**src/rtl/mux_scan_pkg.sv**
```systemverilog
// Shared types and constants for the 13:1 mux scan sequencer.
package mux_scan_pkg;

   localparam int NCH_DEF  = 13;
   localparam int SELW_DEF = 4;
   // Settle counter width; covers settle times up to 15 cycles.
   localparam int CNTW     = 4;

   typedef enum logic [1:0] {
      IDLE,
      SETTLE,
      DONE
   } state_t;

endpackage

```
**src/rtl/mux_scan_next_ch.sv**
```systemverilog
// Priority encoder over the channel mask: next enabled channel above the
// current select, whether one exists, and the lowest enabled channel.
module mux_scan_next_ch
   import mux_scan_pkg::*;
#(
   parameter int NCH  = NCH_DEF,
   parameter int SELW = SELW_DEF
) (
   input  logic [NCH-1:0]  i_mask,
   input  logic [SELW-1:0] i_cur,
   output logic [SELW-1:0] o_next,
   output logic            o_has_next,
   output logic [SELW-1:0] o_low
);

   logic [NCH-1:0] w_above;

   genvar gi;
   generate
      for (gi = 0; gi < NCH; gi++) begin : g_above
         assign w_above[gi] = i_mask[gi] && (SELW'(gi) > i_cur);
      end
   endgenerate

   assign o_has_next = |w_above;

   // Descending sweep so the last hit is the lowest qualifying index.
   always_comb begin
      o_next = '0;
      o_low  = '0;
      for (int k = NCH - 1; k >= 0; k--) begin
         if (w_above[k]) o_next = SELW'(k);
         if (i_mask[k])  o_low  = SELW'(k);
      end
   end

endmodule

```
**src/rtl/mux_scan_ctrl.sv**
```systemverilog
// Mux scan sequencer: steps the select through enabled channels, samples the
// mux output after a settle time and hands the frame off over valid/ready.
module mux_scan_ctrl
   import mux_scan_pkg::*;
#(
   parameter int NCH        = NCH_DEF,
   parameter int SELW       = SELW_DEF,
   parameter int SETTLE_CYC = 2
) (
   input  logic            clk,
   input  logic            rst_n,
   input  logic            start,
   input  logic            cont,
   input  logic [NCH-1:0]  mask,
   output logic [SELW-1:0] s,
   input  logic            o,
   output logic [NCH-1:0]  frame,
   output logic            frame_valid,
   input  logic            frame_ready,
   output logic            busy
);

   state_t            r_state, w_state_next;
   logic [SELW-1:0]   r_s, w_s_next;
   logic [CNTW-1:0]   r_cnt, w_cnt_next;
   logic [NCH-1:0]    r_acc, w_acc_next;
   logic [NCH-1:0]    r_frame, w_frame_next;
   logic              r_valid, w_valid_next;
   logic [NCH-1:0]    r_mask, w_mask_next;
   logic              r_cont, w_cont_next;

   logic [NCH-1:0]    w_enc_mask;
   logic [NCH-1:0]    w_acc_sampled;
   logic [SELW-1:0]   w_next_ch;
   logic [SELW-1:0]   w_low_ch;
   logic              w_has_next;
   logic              w_last_cyc;

   // In IDLE the lowest channel must come from the live mask being latched.
   assign w_enc_mask = (r_state == IDLE) ? mask : r_mask;

   mux_scan_next_ch #(
      .NCH  (NCH),
      .SELW (SELW)
   ) u_next_ch (
      .i_mask     (w_enc_mask),
      .i_cur      (r_s),
      .o_next     (w_next_ch),
      .o_has_next (w_has_next),
      .o_low      (w_low_ch)
   );

   genvar gi;
   generate
      for (gi = 0; gi < NCH; gi++) begin : g_sample
         assign w_acc_sampled[gi] = (r_s == SELW'(gi)) ? o : r_acc[gi];
      end
   endgenerate

   assign w_last_cyc = (r_cnt == CNTW'(SETTLE_CYC - 1));

   always_ff @(posedge clk or negedge rst_n) begin
      if (!rst_n) begin
         r_state <= IDLE;
         r_s     <= '0;
         r_cnt   <= '0;
         r_acc   <= '0;
         r_frame <= '0;
         r_valid <= 1'b0;
         r_mask  <= '0;
         r_cont  <= 1'b0;
      end else begin
         r_state <= w_state_next;
         r_s     <= w_s_next;
         r_cnt   <= w_cnt_next;
         r_acc   <= w_acc_next;
         r_frame <= w_frame_next;
         r_valid <= w_valid_next;
         r_mask  <= w_mask_next;
         r_cont  <= w_cont_next;
      end
   end

   always_comb begin
      w_state_next = r_state;
      w_s_next     = r_s;
      w_cnt_next   = r_cnt;
      w_acc_next   = r_acc;
      w_frame_next = r_frame;
      w_valid_next = r_valid;
      w_mask_next  = r_mask;
      w_cont_next  = r_cont;

      case (r_state)
         IDLE: begin
            if (start) begin
               w_mask_next = mask;
               w_cont_next = cont;
               w_acc_next  = '0;
               w_cnt_next  = '0;
               if (|mask) begin
                  w_state_next = SETTLE;
                  w_s_next     = w_low_ch;
               end else begin
                  w_state_next = DONE;
                  w_frame_next = '0;
                  w_valid_next = 1'b1;
               end
            end
         end
         SETTLE: begin
            if (w_last_cyc) begin
               w_acc_next = w_acc_sampled;
               w_cnt_next = '0;
               if (w_has_next) begin
                  w_s_next = w_next_ch;
               end else begin
                  w_state_next = DONE;
                  w_frame_next = w_acc_sampled;
                  w_valid_next = 1'b1;
               end
            end else begin
               w_cnt_next = r_cnt + CNTW'(1);
            end
         end
         DONE: begin
            if (frame_ready) begin
               w_valid_next = 1'b0;
               w_acc_next   = '0;
               w_cnt_next   = '0;
               // An empty mask has nothing to re-scan, so continuous mode ends.
               if (r_cont && (|r_mask)) begin
                  w_state_next = SETTLE;
                  w_s_next     = w_low_ch;
               end else begin
                  w_state_next = IDLE;
                  w_s_next     = '0;
               end
            end
         end
         default: begin
            w_state_next = IDLE;
            w_s_next     = '0;
         end
      endcase
   end

   assign s           = r_s;
   assign frame       = r_frame;
   assign frame_valid = r_valid;
   assign busy        = (r_state != IDLE);

endmodule

```
**config.mk**
```make
export PLATFORM = asap7
export DESIGN_NAME = mux_scan_ctrl
export DESIGN_NICKNAME = d
export VERILOG_FILES = /design/src/rtl/mux_scan_pkg.sv /design/src/rtl/mux_scan_next_ch.sv /design/src/rtl/mux_scan_ctrl.sv
export SDC_FILE = /design/constraint.sdc
export NUM_CORES = 1
export LEC_CHECK = 0
export ABC_AREA = 0
export BUFFER_PORTS_ARGS = -buffer_cell BUFx2_ASAP7_75t_R
export CELL_PAD_IN_SITES_DETAIL_PLACEMENT = 1
export CELL_PAD_IN_SITES_GLOBAL_PLACEMENT = 1
export CORE_ASPECT_RATIO = 1.25
export CORE_UTILIZATION = 48
export CORNER = TC
export DETAILED_ROUTE_END_ITERATION = 8
export PLACE_DENSITY_LB_ADDON = 0.3
export SKIP_LAST_GASP = 1
export SLEW_MARGIN = 30
export SYNTH_ARGS = -nofsm -noshare
export SYNTH_HDL_FRONTEND = slang
export SYNTH_SLANG_ARGS = --single-unit
```
**constraint.sdc**
```tcl
# times in ps, capacitances in fF
create_clock -name clk -period 500 [get_ports clk]
set_clock_uncertainty 10 [all_clocks]
set_input_delay 150 -clock clk [delete_from_list [all_inputs] [get_ports clk]]
set_output_delay 150 -clock clk [all_outputs]
set_load 1 [all_outputs]
```
; Word level (Yosys, flattened, before mapping)
; Cells that the tools add are included.
[totals]
ff_bits = 51
input_bits = 19
output_inout_bits = 19
word_cells = 143
[op_classes]
n_addsub = 1
n_lt_le_gt_ge = 12
eq_ne = 22
muxes = 72
reduce_logical = 28
[op_table]
columns = cell, count
row1 = 2-to-1 mux 4 bit, 34
row2 = 2-to-1 mux 13 bit, 8
row3 = one-hot mux 13 bit (3 select lines), 1
row4 = one-hot mux 13 bit (2 select lines), 1
row5 = OR reduction 13 bit, 2
row6 = one-hot mux 4 bit (3 select lines), 2
row7 = "== test 4 bit, second input constant", 5
row8 = "> comparator 4 bit, first input constant", 5
row9 = 2-to-1 mux 1 bit, 19
row10 = "== test 4 x 3 -> 1 bit, second input constant", 4
row11 = "> comparator 3 x 4 -> 1 bit, first input constant", 4
row12 = logical AND 1 bit, 13
row13 = OR reduction 12 bit, 1
row14 = 2-to-1 mux 2 bit, 5
row15 = "inequality test 2 bit, second input constant", 5
row16 = AND reduction 5 bit, 2
row17 = "== test 4 x 1 -> 1 bit, second input constant", 2
row18 = "== test 4 x 2 -> 1 bit, second input constant", 2
row19 = "> comparator 2 x 4 -> 1 bit, first input constant", 2
row20 = AND reduction 4 bit, 2
row21 = one-hot mux 2 bit (3 select lines), 1
row22 = AND reduction 6 bit, 1
row23 = "adder 4 x 1 -> 4 bit, second input constant", 1
row24 = "> comparator 1 x 4 -> 1 bit, first input constant", 1
row25 = 10 further kinds, 12

; Longest topological paths before layout
; Gate-level depths: netlist of the first run.
[depth]
ltp_word = 18
ltp_mapped = 13

; By module
; A second synthesis of the first run with hierarchy kept.
[hier_totals]
hier_cells = 410
hier_area_um2 = 52.546
[by_module_without_submodules]
columns = module, instances, cells_per_inst, area_per_inst_um2, seq_area_each_um2
row1 = mux_scan_ctrl, 1, 323, 44.221, 19.333
row2 = mux_scan_next_ch, 1, 87, 8.325, 0.000

; Worst setup path after synthesis of the first run
; OpenSTA, ideal clock, no wires.
[synth_path]
kind = input to register
startpoint = input mask[8]
endpoint = register r_frame[10], in the netlist frame[10]
arrival_time_ps = 384.3
required_time_ps = 461.4
path_slack_ps = 77.1
cell_stages = 10
path_cell_list = INVx1 -> AND3x1 -> OR4x1 -> OA211x2 -> AND4x1 -> BUFx6f -> OA21x2 -> BUFx6f -> BUFx12f -> OAI22x1
[synth_between]
elab_chain_len = 5
word_cells_on_any_way = 7
[synth_lines]
columns = item, line_no
row1 = "start, declared", mux_scan_ctrl.sv:14  ; input logic [NCH-1:0] mask,
row2 = 2-to-1 mux 13 bit, mux_scan_ctrl.sv:40  ; assign w_enc_mask = (r_state == IDLE) ? mask : r_mask;
row3 = logical AND 1 bit, mux_scan_next_ch.sv:21  ; assign w_above[gi] = i_mask[gi] && (SELW'(gi) > i_cur);
row4 = OR reduction 12 bit, mux_scan_next_ch.sv:25  ; assign o_has_next = |w_above;
row5 = inequality test 2 bit (no source line), -
row6 = AND reduction 5 bit (no source line) *, -
row7 = "end signal, assigned", mux_scan_ctrl.sv:77  ; r_frame <= w_frame_next;
row8 = "end, declared", mux_scan_ctrl.sv:27  ; logic [NCH-1:0] r_frame, w_frame_next;
; Every way passes the cells marked *; elsewhere a longest branch is shown, timed or not.
; A chain may end at the register's enable or synchronous reset.

; Worst setup path in the final report of the first run
[layout_path]
startpoint = register r_s[3], in the netlist s[3]
endpoint = output s[3]
[layout_rtl]
columns = item, line_no
row1 = "start, declared", mux_scan_ctrl.sv:24  ; logic [SELW-1:0] r_s, w_s_next;
row2 = "start signal, assigned", mux_scan_ctrl.sv:74  ; r_s <= w_s_next;
row3 = "end, declared", mux_scan_ctrl.sv:15  ; output logic [SELW-1:0] s,
; No word-level cell between the ends.

==> results of run 1 <==
path summary, 6_finish.rpt:
kind                                   to  cells after the start  slack [ps]
worst max-delay path                 s[3]                      2          56
worst min-delay path             frame[4]                      1          45
worst max register to register  frame[12]                      7          63
worst min register to register   frame[4]                      1          45
max in group asynchronous       r_mask[5]                      2         321
min in group asynchronous        frame[3]                      1          84
metal layers:
layer / global-route usage (%) / routed length [um]
M7: 0 / 0
M6: 0 / 0
M5: 2.49 / 28
M4: 2.02 / 65
M3: 20.7 / 640
M2: 19.1 / 409
layout make-up:
type                            count  area (um^2)
Fill cell                         817         48.7
Multi-Input combinational cell    280         29.5
Sequential cell                    51         19.3
Timing Repair Buffer               45         3.66
Tap cell                           86         2.51
Tie cell                           51         2.23
Inverter                           36         1.63
Clock buffer                        7        0.889
Clock inverter                      1       0.0729
Yosys cell counts (5+ instances only):
master,instances
AND2x2_ASAP7_75t_R,16
AND3x1_ASAP7_75t_R,13
AND4x1_ASAP7_75t_R,7
AO21x1_ASAP7_75t_R,48
AO221x1_ASAP7_75t_R,5
AO32x1_ASAP7_75t_R,11
AOI21x1_ASAP7_75t_R,10
BUFx2_ASAP7_75t_R,17
BUFx6f_ASAP7_75t_R,5
DFFASRHQNx1_ASAP7_75t_R,51
INVx1_ASAP7_75t_R,35
NAND2x1_ASAP7_75t_R,23
NAND3x1_ASAP7_75t_R,8
NOR2x1_ASAP7_75t_R,30
OA211x2_ASAP7_75t_R,10
OA21x2_ASAP7_75t_R,18
OAI21x1_ASAP7_75t_R,13
OAI22x1_ASAP7_75t_R,11
OR2x2_ASAP7_75t_R,12
OR3x1_ASAP7_75t_R,18
OR4x1_ASAP7_75t_R,7
registers in the layout, indices dropped and copies added, names as in the netlist:
| name | count |
|---|---|
| frame | 13 |
| frame_valid | 1 |
| r_acc | 13 |
| r_cnt | 4 |
| r_cont | 1 |
| r_mask | 13 |
| r_state | 2 |
| s | 4 |
worst max-delay path: stages (launching register included):
cell                     delay, ps
DFFASRHQNx1_ASAP7_75t_R        125
INVx1_ASAP7_75t_R               60
BUFx2_ASAP7_75t_R               37
logic make-up after synthesis:
family,Yosys count,synth area share [%]
xor+xnor,1,0.303
flops,51,36.6
other cells,1,0.0827
buf+inv,61,7.64
compound gates,141,30.6
simple gates,138,24.8
stage by stage:
step,instances,setup WS (ps)
2_1_floorplan,443,77.1
3_3_place_gp,547,38.2
3_5_place_dp,549,34.3
4_1_cts,557,54.0
5_1_grt,557,41.8
6_report,557,55.5
power by group through the flow:
stage	combinational, W	sequential [W]	clock (W)
global placement	0.000502	0.000190	0
finish	0.000512	0.000188	0.0000733
global route	0.000535	0.000191	0.0000779
detailed placement	0.000509	0.000190	0
floorplan	0.000479	0.000177	0
CTS	0.000510	0.000188	0.0000746
==> results.env, run 1 <==
PLACE.DETAILED.HPWL_UM=889
POST_SYNTHESIS_ASYNC_SET_OR_RESET_FLOP_SHARE_PCT=100
PORT_BUFFERS=37
POST_CTS_REPAIR_SETUP_BUFFERS=0
SYN_AREA_PER_CELL_UM2=0.135
CTS-ROOT-BUF='BUFx4_ASAP7_75t_R'
CRITPATHLAUNCHTYPE='flop'
WORST_SETUP_PATH_END_KIND='output port'
DIE_WIDTH_UM=11.4
GRT.OVERFLOW.TOTAL=0
VIAS=3980
STATIC-LEAKAGE-POWER_nW=39.6
NUMBER_OF_NETS_IN_THE_FINISHED_DESIGN=489
HOLDWS_PS=45.1
CTS_TREE='built'
SYNTHESIS.INSTANCES=393
YS_TOP_CELLS_BY_AREA='DFFASRHQNx1_ASAP7_75t_R, AO21x1_ASAP7_75t_R, NOR2x1_ASAP7_75t_R'
MIN-DELAY-PATH-CLASS='reg2reg'
PWR-SHARE-SEQ_PCT=24.3
CTS.CLK_SLEW.WORST_PATHS_PS=29
WORSTPATHARRIVAL_PS=284
SYNTH_LARGEST_AREA_CELL='DFFASRHQNx1_ASAP7_75t_R'
LONGEST_CLK_PATH_BUFS=2
CTS_NUM_SINKS=51
PATH_CLASS='reg2out'
FINALHOLDVIOLCOUNT=0
VDD.IR_DROP.WORST_V=0.00344
CELL_AREA_AFTER_LAYOUT_UM2=59.8
DETAIL_ROUTE.FIRST_PASS.ITERATIONS=4
TIMING.FINAL.CRIT_SHARE_PCT=88.9
GLOBAL_ROUTE_USAGE_OVER_ALL_LAYERS_PCT=9.20
GP_CONGESTION=0.537
FMAXACHIEVABLE_GHz=2.25
WIRE_LENGTH_OF_THE_FIRST_GLOBAL_ROUTING_PASS_MM=1.85
FINALSETUPVIOLCOUNT=0
FRACTION_OF_FINAL_LAYOUT_CELLS_WITH_DRIVE_STRENGTH_GREATER_THAN_1_PCT=25.1
FINAL_CELL_MIX='DFFASRHQNx1_ASAP7_75t_R, TIEHIx1_ASAP7_75t_R, AO21x1_ASAP7_75t_R'
MIN_DELAY_SRC='frame[4]'
NUM_IO_PINS=38
FLOW.AREA_GROWTH_FROM_SYNTHESIS_PCT=13.1
R2R-START='s[3]'
DRT_DRC_VIOLATIONS_LEFT=0
CRITPATHLAUNCH='s[3]'
CLOCK_TREE.HTREE_LEVEL_COUNT=2
ROUTED_WIRE_LENGTH_PER_INSTANCE_UM=2.05
SYNTH-MAIN-FF-CELL='DFFASRHQNx1_ASAP7_75t_R'
POST_SYNTH_NUM_CELL_TYPES=36
CORE_AREA_UM2=108
TIMING.FINAL.MAX_SLEW_VIOLATIONS=0
POWER.SHARE.COMBINATIONAL_PCT=66.2
YS_FF_LATCH=51
PLACEDINSTANCEAREA_UM2=58.8
ANTENNA-DIODE-COUNT=0
LATEST_CLOCK_ARRIVAL_WITHIN_THE_WORST_SKEW_PAIR_PS=59
YOSYSWARNINGCOUNT=1
DIE_HEIGHT_UM=13.7
CELLINTERNALPOWER_W=0.000401
OUTCOME='finished clean'
GRT_SETUP_UNREPAIRED='false'
SYNTH_SEQ_AREA_SHARE_PCT=36.6
WORST-ENDPOINT-REQUIRED_PS=340
CAP_VIOL_MAX_COUNT=0
START_UTIL_PCT=48.7
VIA_PER_INST=7.15
POST-SYNTH-TOP-AREA-FRACTION_PCT=36.6
CELLPOWERDENSITY_mW_PER_MM2=12900
ROWS=43
SLEW_HEADROOM_PCT=51.1
SWITCHING_POWER_W=0.000372
HOLD_BUFFERS=0
DRT_FIRST_ITER_VIOLATIONS=68
MAPPEDNETLISTAREA_UM2=52.9
NUMBER_OF_BUFFERS_INSERTED_DURING_CLOCK_TREE_SYNTHESIS=5
TIMING_WORST_SLEW_PIN_VALUE_PS=156
SUM_OF_NEGATIVE_SETUP_SLACK_PS=0
CLKPWRFRAC_PCT=9.5
MIN_PERIOD_PS=444
POSTLAYOUTCOREUTIL_PCT=55.1
DIE-AREA_UM2=156
WORST-PATH-MAX-FANOUT=19
PIN_COUNT_OF_THE_BIGGEST_NET_ENTERING_GLOBAL_ROUTING=29
POWER_W=0.000772
POST_DETAILED_ROUTING_WIRE_LENGTH_MM=1.14
POWER.SWITCHING_FRACTION_PCT=48.1
FIRST_GLOBAL_VIAS=3807
CTS_RESIZED=0
DRTANTENNAVIOLNETS=0
Power figures use the tool's default switching activity.
==> inputs of run 2 (changes only) <==
==> constraint.sdc (replaced) <==
# times in ps, capacitances in fF
create_clock -name clk -period 440 [get_ports clk]
set_clock_uncertainty 10 [all_clocks]
set_input_delay 132 -clock clk [delete_from_list [all_inputs] [get_ports clk]]
set_output_delay 132 -clock clk [all_outputs]
set_load 1 [all_outputs]
==> run 2 against run 1 <==
Net effect:
- flip-flop and latch count did not move
- final cell count rose by 0.90%
- hold slack better by 0.16 ps
- first-iteration DRC count increased by 18%
- clock power is 6.4% lower
- power grew 14%
- register-to-register slack lost 25 ps
- combinational power grew 17%
==> results.env, run 2 (synthesis results as in run 1) <==
OUTCOME='finished clean'
POWER_W=0.000880  # +14%
CRITPATHLAUNCH='s[3]'
FINALSETUPVIOLCOUNT=0  # unchanged
CP_TOP_FAMILY='flip-flops'
CRITICAL_PATH.SLOWEST_CELL='DFFASRHQNx1_ASAP7_75t_R'
FINALHOLDVIOLCOUNT=0  # unchanged
DETAIL_ROUTE.FIRST_PASS.ITERATIONS=3  # -1
ROWS=43  # unchanged
CAP_VIOL_MAX_COUNT=0  # unchanged
MIN_PERIOD_PS=413
POST_CTS_REPAIR_SETUP_BUFFERS=0  # unchanged
CELL_AREA_AFTER_LAYOUT_UM2=60.2  # +0.73%
WIRE_LENGTH_OF_THE_FIRST_GLOBAL_ROUTING_PASS_MM=1.88  # +1.2%
TIMING_WORST_SLEW_PIN_VALUE_PS=120  # -35.9 ps
CRITPATHLAUNCHTYPE='flop'
AREA.SEQUENTIAL_UM2=19.3  # unchanged
CTS_TREE='built'
WORSTPATHARRIVAL_PS=271  # -13 ps
VIAS=3981  # +0.025%
CORE_AREA_UM2=108  # unchanged
START_UTIL_PCT=48.7  # unchanged
CTS-ROOT-BUF='BUFx4_ASAP7_75t_R'
REG2REG_SETUP_SLACK_PS=38  # -25 ps
NFILLCELLS=847  # +3.7%
CTS_RESIZED=0  # unchanged
TIMING.FINAL.CRIT_SHARE_PCT=94.0
CTS.CLK_SLEW.WORST_PATHS_PS=30  # about the same
CLOCK_TREE.HTREE_LEVEL_COUNT=2  # unchanged
STATIC-LEAKAGE-POWER_nW=40.5  # +2.3%
TIMING.FINAL.MAX_SLEW_VIOLATIONS=0  # unchanged
HOLD_BUFFERS=0  # unchanged
DIE_WIDTH_UM=11.4  # unchanged
CELLINTERNALPOWER_W=0.000451  # +13%
DIE_HEIGHT_UM=13.7  # unchanged
CTS_NUM_SINKS=51  # unchanged
SLEW_HEADROOM_PCT=62.3  # +11 points
NUMBER_OF_NETS_IN_THE_FINISHED_DESIGN=495  # +1.2%
POST_DETAILED_ROUTING_WIRE_LENGTH_MM=1.17  # +2.5%
NUM_IO_PINS=38  # unchanged
INSTANCES_NO_FILL=562  # +0.90%
FINAL_CELL_MIX='DFFASRHQNx1_ASAP7_75t_R, TIEHIx1_ASAP7_75t_R, AO21x1_ASAP7_75t_R'
DRT_FIRST_ITER_VIOLATIONS=80  # +18%
DIE-AREA_UM2=156  # unchanged
GRT_SETUP_UNREPAIRED='false'
WORST-ENDPOINT-REQUIRED_PS=298  # -42 ps
PIN_COUNT_OF_THE_BIGGEST_NET_ENTERING_GLOBAL_ROUTING=29  # unchanged
POWER.SWITCHING_FRACTION_PCT=48.8  # +0.65 points
PWR-SHARE-SEQ_PCT=24.0  # -0.3 points
WORST_SETUP_PATH_END_KIND='output port'
DRTANTENNAVIOLNETS=0  # unchanged
PLACEDINSTANCEAREA_UM2=59.5  # +1.2%
TIMING.CRITICAL_PATH.CELLS='BUFx3, INVx1, BUFx2'
VDD.IR_DROP.WORST_V=0.00393  # +14%
ROUTED_WIRE_LENGTH_PER_INSTANCE_UM=2.08  # +1.5%
FRACTION_OF_FINAL_LAYOUT_CELLS_WITH_DRIVE_STRENGTH_GREATER_THAN_1_PCT=25.8  # +0.79 points
TIMING.CRITICAL_PATH.SLOWEST_CELL_DELAY_PS=105  # -20 ps
LONGEST_CLK_PATH_BUFS=2  # unchanged
DRT_DRC_VIOLATIONS_LEFT=0  # unchanged
GRT.OVERFLOW.TOTAL=0  # unchanged
NUMBER_OF_BUFFERS_INSERTED_DURING_CLOCK_TREE_SYNTHESIS=5  # unchanged
SUM_OF_NEGATIVE_SETUP_SLACK_PS=0  # unchanged
VIA_PER_INST=7.08  # -0.86%
GP_CONGESTION=0.540  # +0.48%
R2R-START='r_state[1]'
PORT_BUFFERS=37  # unchanged
DP_CELLS=555  # +1.1%
CRITPATHBUFINV=3  # +1
SWITCHING_POWER_W=0.000429  # +15%
POWER.SHARE.COMBINATIONAL_PCT=68.2  # +2.0 points
CLKPWRFRAC_PCT=7.8  # -1.7 points
MIN_DELAY_SRC='frame[8]'
WORST-PATH-MAX-FANOUT=14  # -5
LATEST_CLOCK_ARRIVAL_WITHIN_THE_WORST_SKEW_PAIR_PS=60  # about the same
GLOBAL_ROUTE_USAGE_OVER_ALL_LAYERS_PCT=9.37  # +0.17 points
CELLPOWERDENSITY_mW_PER_MM2=14600  # +13%
MIN-DELAY-PATH-CLASS='reg2reg'
FLOW.AREA_GROWTH_FROM_SYNTHESIS_PCT=13.9
PLACE.DETAILED.HPWL_UM=927  # +4.3%
MULTI_INPUT_COMB_AREA_UM2=29.5  # unchanged
PATH_CLASS='reg2out'
FMAXACHIEVABLE_GHz=2.42
FIRST_GLOBAL_VIAS=3833  # +0.68%
ANTENNA-DIODE-COUNT=0  # unchanged
[run 2: changes by cell type in the layout (fill, tap and decap cells not counted)]
cell,change
BUFx10_ASAP7_75t_R,-2
BUFx12_ASAP7_75t_R,-1
INVx4_ASAP7_75t_R,+1
BUFx8_ASAP7_75t_R,-1
BUFx3_ASAP7_75t_R,+4
BUFx6f_ASAP7_75t_R,+2
BUFx12f_ASAP7_75t_R,+2
[run 2: worst paths after layout]
check	depth (start not counted)	end
worst max-delay path	3	s[3]
worst min-delay path	1	frame[8]
worst max register to register	8	frame[12]
worst min register to register	1	frame[8]
max in group asynchronous	2	r_mask[10]
min in group asynchronous	1	frame_valid
[run 2: per-stage QoR]
step	utilization (%)	hold WS [ps]	worst slack, ps
floorplan	-	44.4	35.1
global placement	54.4	46.6	19.5
detailed placement	54.9	47.1	16.7
CTS	55.5	45.7	24.2
global route	55.5	46.9	16.0
finish	55.5	45.3	26.6
[run 2: power by group through the flow]
| stage | Sequential, W | Combinational (W) | Clock (W) |
|---|---|---|---|
| after global placement | 0.000213 | 0.000587 | 0 |
| after global routing | 0.000214 | 0.000626 | 0.0000732 |
| after detailed placement | 0.000215 | 0.000597 | 0 |
| final | 0.000211 | 0.000601 | 0.0000686 |
| after floorplan | 0.000201 | 0.000544 | 0 |
| after CTS | 0.000211 | 0.000598 | 0.0000694 |
[run 2: layer usage]
| layer | vias up | global-route usage (%) | routed length, um |
|---|---|---|---|
| M7 | - | 0 | 0 |
| M6 | 0 | 0 | 0 |
| M5 | 0 | 1.53 | 16 |
| M4 | 15 | 2.07 | 71 |
| M3 | 173 | 22.1 | 673 |
| M2 | 2277 | 19.1 | 409 |
| M1 | 1516 | - | - |
[run 2: area by class of cell]
cell class | instances | share of cell area, %
clock inverter | 2 | 0.266
tap | 86 | 4.16
sequential | 51 | 32.1
clock buffer | 5 | 0.847
tie | 51 | 3.70
timing repair buffer | 51 | 7.29
multi-input combinational | 280 | 48.9
inverter | 36 | 2.71
[run 2: worst register-to-register path, stage delays in order (launching register included)]
cell and delay (ps):
DFFASRHQNx1_ASAP7_75t_R 70, AND2x4_ASAP7_75t_R 36, INVx5_ASAP7_75t_R 25, OR3x1_ASAP7_75t_R 49
NAND3x1_ASAP7_75t_R 22, OA211x2_ASAP7_75t_R 39, AND4x1_ASAP7_75t_R 49, NAND2x1_ASAP7_75t_R 52
OAI22x1_ASAP7_75t_R 32
==> inputs of run 3 (changes only) <==
--- a/config.mk
+++ b/config.mk
@@ -10,8 +10,9 @@
 export CELL_PAD_IN_SITES_DETAIL_PLACEMENT = 1
 export CELL_PAD_IN_SITES_GLOBAL_PLACEMENT = 1
 export CORE_ASPECT_RATIO = 1.25
-export CORE_UTILIZATION = 48
+export CORE_UTILIZATION = 49
 export CORNER = TC
+export CTS_BUF_LIST = BUFx2_ASAP7_75t_R
 export DETAILED_ROUTE_END_ITERATION = 8
 export PLACE_DENSITY_LB_ADDON = 0.3
 export SKIP_LAST_GASP = 1
==> run 3 against run 2 <==
Net effect:
- count of clock-buffer cells in the layout unchanged
- critical path depth did not move
- flip-flop and latch count unchanged
==> results.env, run 3 (synthesis results as in run 1) <==
LONGEST_CLK_PATH_BUFS=2  # unchanged
INSTANCES_NO_FILL=561  # -0.18%
CP_TOP_FAMILY='flip-flops'
TIMING.CRITICAL_PATH.CELLS='BUFx3, INVx1, BUFx2'
ROWS=42  # -2.3%
CTS-ROOT-BUF='BUFx2_ASAP7_75t_R'
STATIC-LEAKAGE-POWER_nW=40.3  # -0.57%
VIAS=3896  # -2.1%
CAP_VIOL_MAX_COUNT=0  # unchanged
CTS.CLK_SLEW.WORST_PATHS_PS=50  # +20 ps
MIN_PERIOD_PS=420  # +7.02 ps
CTS_NUM_SINKS=51  # unchanged
CELLPOWERDENSITY_mW_PER_MM2=14400  # -1.2%
GRT.OVERFLOW.TOTAL=0  # unchanged
START_UTIL_PCT=50.5  # +1.7 points
POWER_W=0.000868  # -1.4%
CTS_TREE='built'
CRITPATHBUFINV=3  # unchanged
DIE_WIDTH_UM=11.3  # -0.84%
POSTLAYOUTCOREUTIL_PCT=57.4  # +1.8 points
LATEST_CLOCK_ARRIVAL_WITHIN_THE_WORST_SKEW_PAIR_PS=62  # +2 ps
WORST-ENDPOINT-REQUIRED_PS=298  # about the same
NUMBER_OF_BUFFERS_INSERTED_DURING_CLOCK_TREE_SYNTHESIS=5  # unchanged
ANTENNA-DIODE-COUNT=0  # unchanged
SUM_OF_NEGATIVE_SETUP_SLACK_PS=0  # unchanged
TIMING.FINAL.MAX_SLEW_VIOLATIONS=0  # unchanged
POST_DETAILED_ROUTING_WIRE_LENGTH_MM=1.13  # -3.7%
FINALSETUPVIOLCOUNT=0  # unchanged
DP_CELLS=551  # -0.72%
DIE_HEIGHT_UM=13.6  # -0.87%
OUTCOME='finished clean'
TIMING.CRITICAL_PATH.SLOWEST_CELL_DELAY_PS=109  # +4 ps
GRT_SETUP_UNREPAIRED='false'
GP_CONGESTION=0.537  # -0.46%
WORST-PATH-MAX-FANOUT=14  # unchanged
TIMING_WORST_SLEW_PIN_VALUE_PS=121  # +0.0305 ps
CRITPATHLAUNCH='s[3]'
FIRST_GLOBAL_VIAS=3855  # +0.57%
ROUTED_WIRE_LENGTH_PER_INSTANCE_UM=2.01  # -3.5%
FMAXACHIEVABLE_GHz=2.38  # -1.7%
SLEW_HEADROOM_PCT=62.3  # about the same
CLOCK_TREE.HTREE_LEVEL_COUNT=2  # unchanged
R2R-START='r_state[1]'
PLACEMENT.SETUP.WORST_SLACK_PS=16.4  # -0.268 ps
DIE-AREA_UM2=154  # -1.7%
FINALHOLDVIOLCOUNT=0  # unchanged
CTS_RESIZED=0  # unchanged
PATH_CLASS='reg2out'
REG2REG_SETUP_SLACK_PS=35  # -4 ps
FLOW.AREA_GROWTH_FROM_SYNTHESIS_PCT=13.6
CRITPATHLAUNCHTYPE='flop'
NUMBER_OF_NETS_IN_THE_FINISHED_DESIGN=495  # unchanged
R2R.WORST_PATH.CELLS=8  # unchanged
POST_CTS_REPAIR_SETUP_BUFFERS=0  # unchanged
VDD.IR_DROP.WORST_V=0.00433  # +10%
WIRE_LENGTH_OF_THE_FIRST_GLOBAL_ROUTING_PASS_MM=1.84  # -2.2%
NUM_IO_PINS=38  # unchanged
GLOBAL_ROUTE_USAGE_OVER_ALL_LAYERS_PCT=9.36  # -0.0096 points
MIN-DELAY-PATH-CLASS='reg2reg'
DRTANTENNAVIOLNETS=0  # unchanged
DRT_FIRST_ITER_VIOLATIONS=110  # +38%
DETAIL_ROUTE.FIRST_PASS.ITERATIONS=4  # +1
HOLD_BUFFERS=0  # unchanged
FINAL_CRITICAL_PATH_SETUP_SLACK_PS=19.6  # -7.02 ps
WORST-PATH-STAGES=3  # unchanged
PIN_COUNT_OF_THE_BIGGEST_NET_ENTERING_GLOBAL_ROUTING=52  # +79%
FINAL_CELL_MIX='DFFASRHQNx1_ASAP7_75t_R, TIEHIx1_ASAP7_75t_R, AO21x1_ASAP7_75t_R'
WORSTPATHARRIVAL_PS=278  # +7 ps
WORST_SETUP_PATH_END_KIND='output port'
TIMING.FINAL.CRIT_SHARE_PCT=95.5  # +1.6 points
FRACTION_OF_FINAL_LAYOUT_CELLS_WITH_DRIVE_STRENGTH_GREATER_THAN_1_PCT=26.0  # +0.16 points
DRT_DRC_VIOLATIONS_LEFT=0  # unchanged
VIA_PER_INST=6.94  # -2.0%
CORE_AREA_UM2=105  # -3.5%
PORT_BUFFERS=37  # unchanged
CRITICAL_PATH.SLOWEST_CELL='DFFASRHQNx1_ASAP7_75t_R'
PLACE.DETAILED.HPWL_UM=884  # -4.6%
WORSTSETUPENDPOINT='s[3]'
TIMING.RR.END='frame[12]'
-- run 3: cell count changes in the layout (fill, tap and decap cells not counted) --
cell / previous run / this run
BUFx2_ASAP7_75t_R: 37 / 42
INVx2_ASAP7_75t_R: 0 / 1
BUFx4_ASAP7_75t_R: 5 / 0
INVx4_ASAP7_75t_R: 1 / 2
BUFx12f_ASAP7_75t_R: 2 / 1
INVx3_ASAP7_75t_R: 1 / 0
BUFx12_ASAP7_75t_R: 0 / 1
-- run 3: worst min-delay path by stage --
stage | end | depth (start not counted) | start
finish | frame[6] | 1 | frame[6]
global route | frame[11] | 1 | frame[11]
CTS | frame[6] | 1 | frame[6]
detailed placement | frame[6] | 1 | frame[6]
global placement | r_acc[9] | 1 | r_acc[9]
floorplan | r_acc[1] | 1 | r_acc[1]
-- run 3: layout make-up --
cell class	instances	area [um^2]
Timing Repair Buffer	51	4.36
Inverter	36	1.63
Tie cell	51	2.23
Multi-Input combinational cell	280	29.5
Clock buffer	5	0.365
Clock inverter	3	0.233
Fill cell	794	44.7
Tap cell	84	2.45
Sequential cell	51	19.3
-- run 3: worst reg2reg max path: cells and delay by family, from the launching register on --
family / cells / stage delay, ps
AOI/OAI and AO/OA: 2 / 70
DFF: 1 / 73
and+or+nand+nor: 5 / 207
buffers and inverters: 1 / 25
-- run 3: per-layer routing --
layer	vias to the layer above	wire length, um	GRT usage (%)
M7	-	0	0
M6	0	0	0
M1	1517	-	-
M5	0	19	1.87
M4	17	82	2.27
M2	2197	384	19.1
M3	165	641	21.8
-- run 3: where the power goes --
part	internal [W]	switching (W)
sequential	0.000161	0.0000491
clock	0.0000146	0.0000460
combinational	0.000267	0.000330
-- run 3: stage by stage --
step	hold slack (ps)	cell area, um^2
floorplan	44.4	55.1
global placement	46.8	59.0
detailed placement	47.0	59.0
CTS	44.5	59.6
global route	47.2	60.1
finish	44.1	60.1
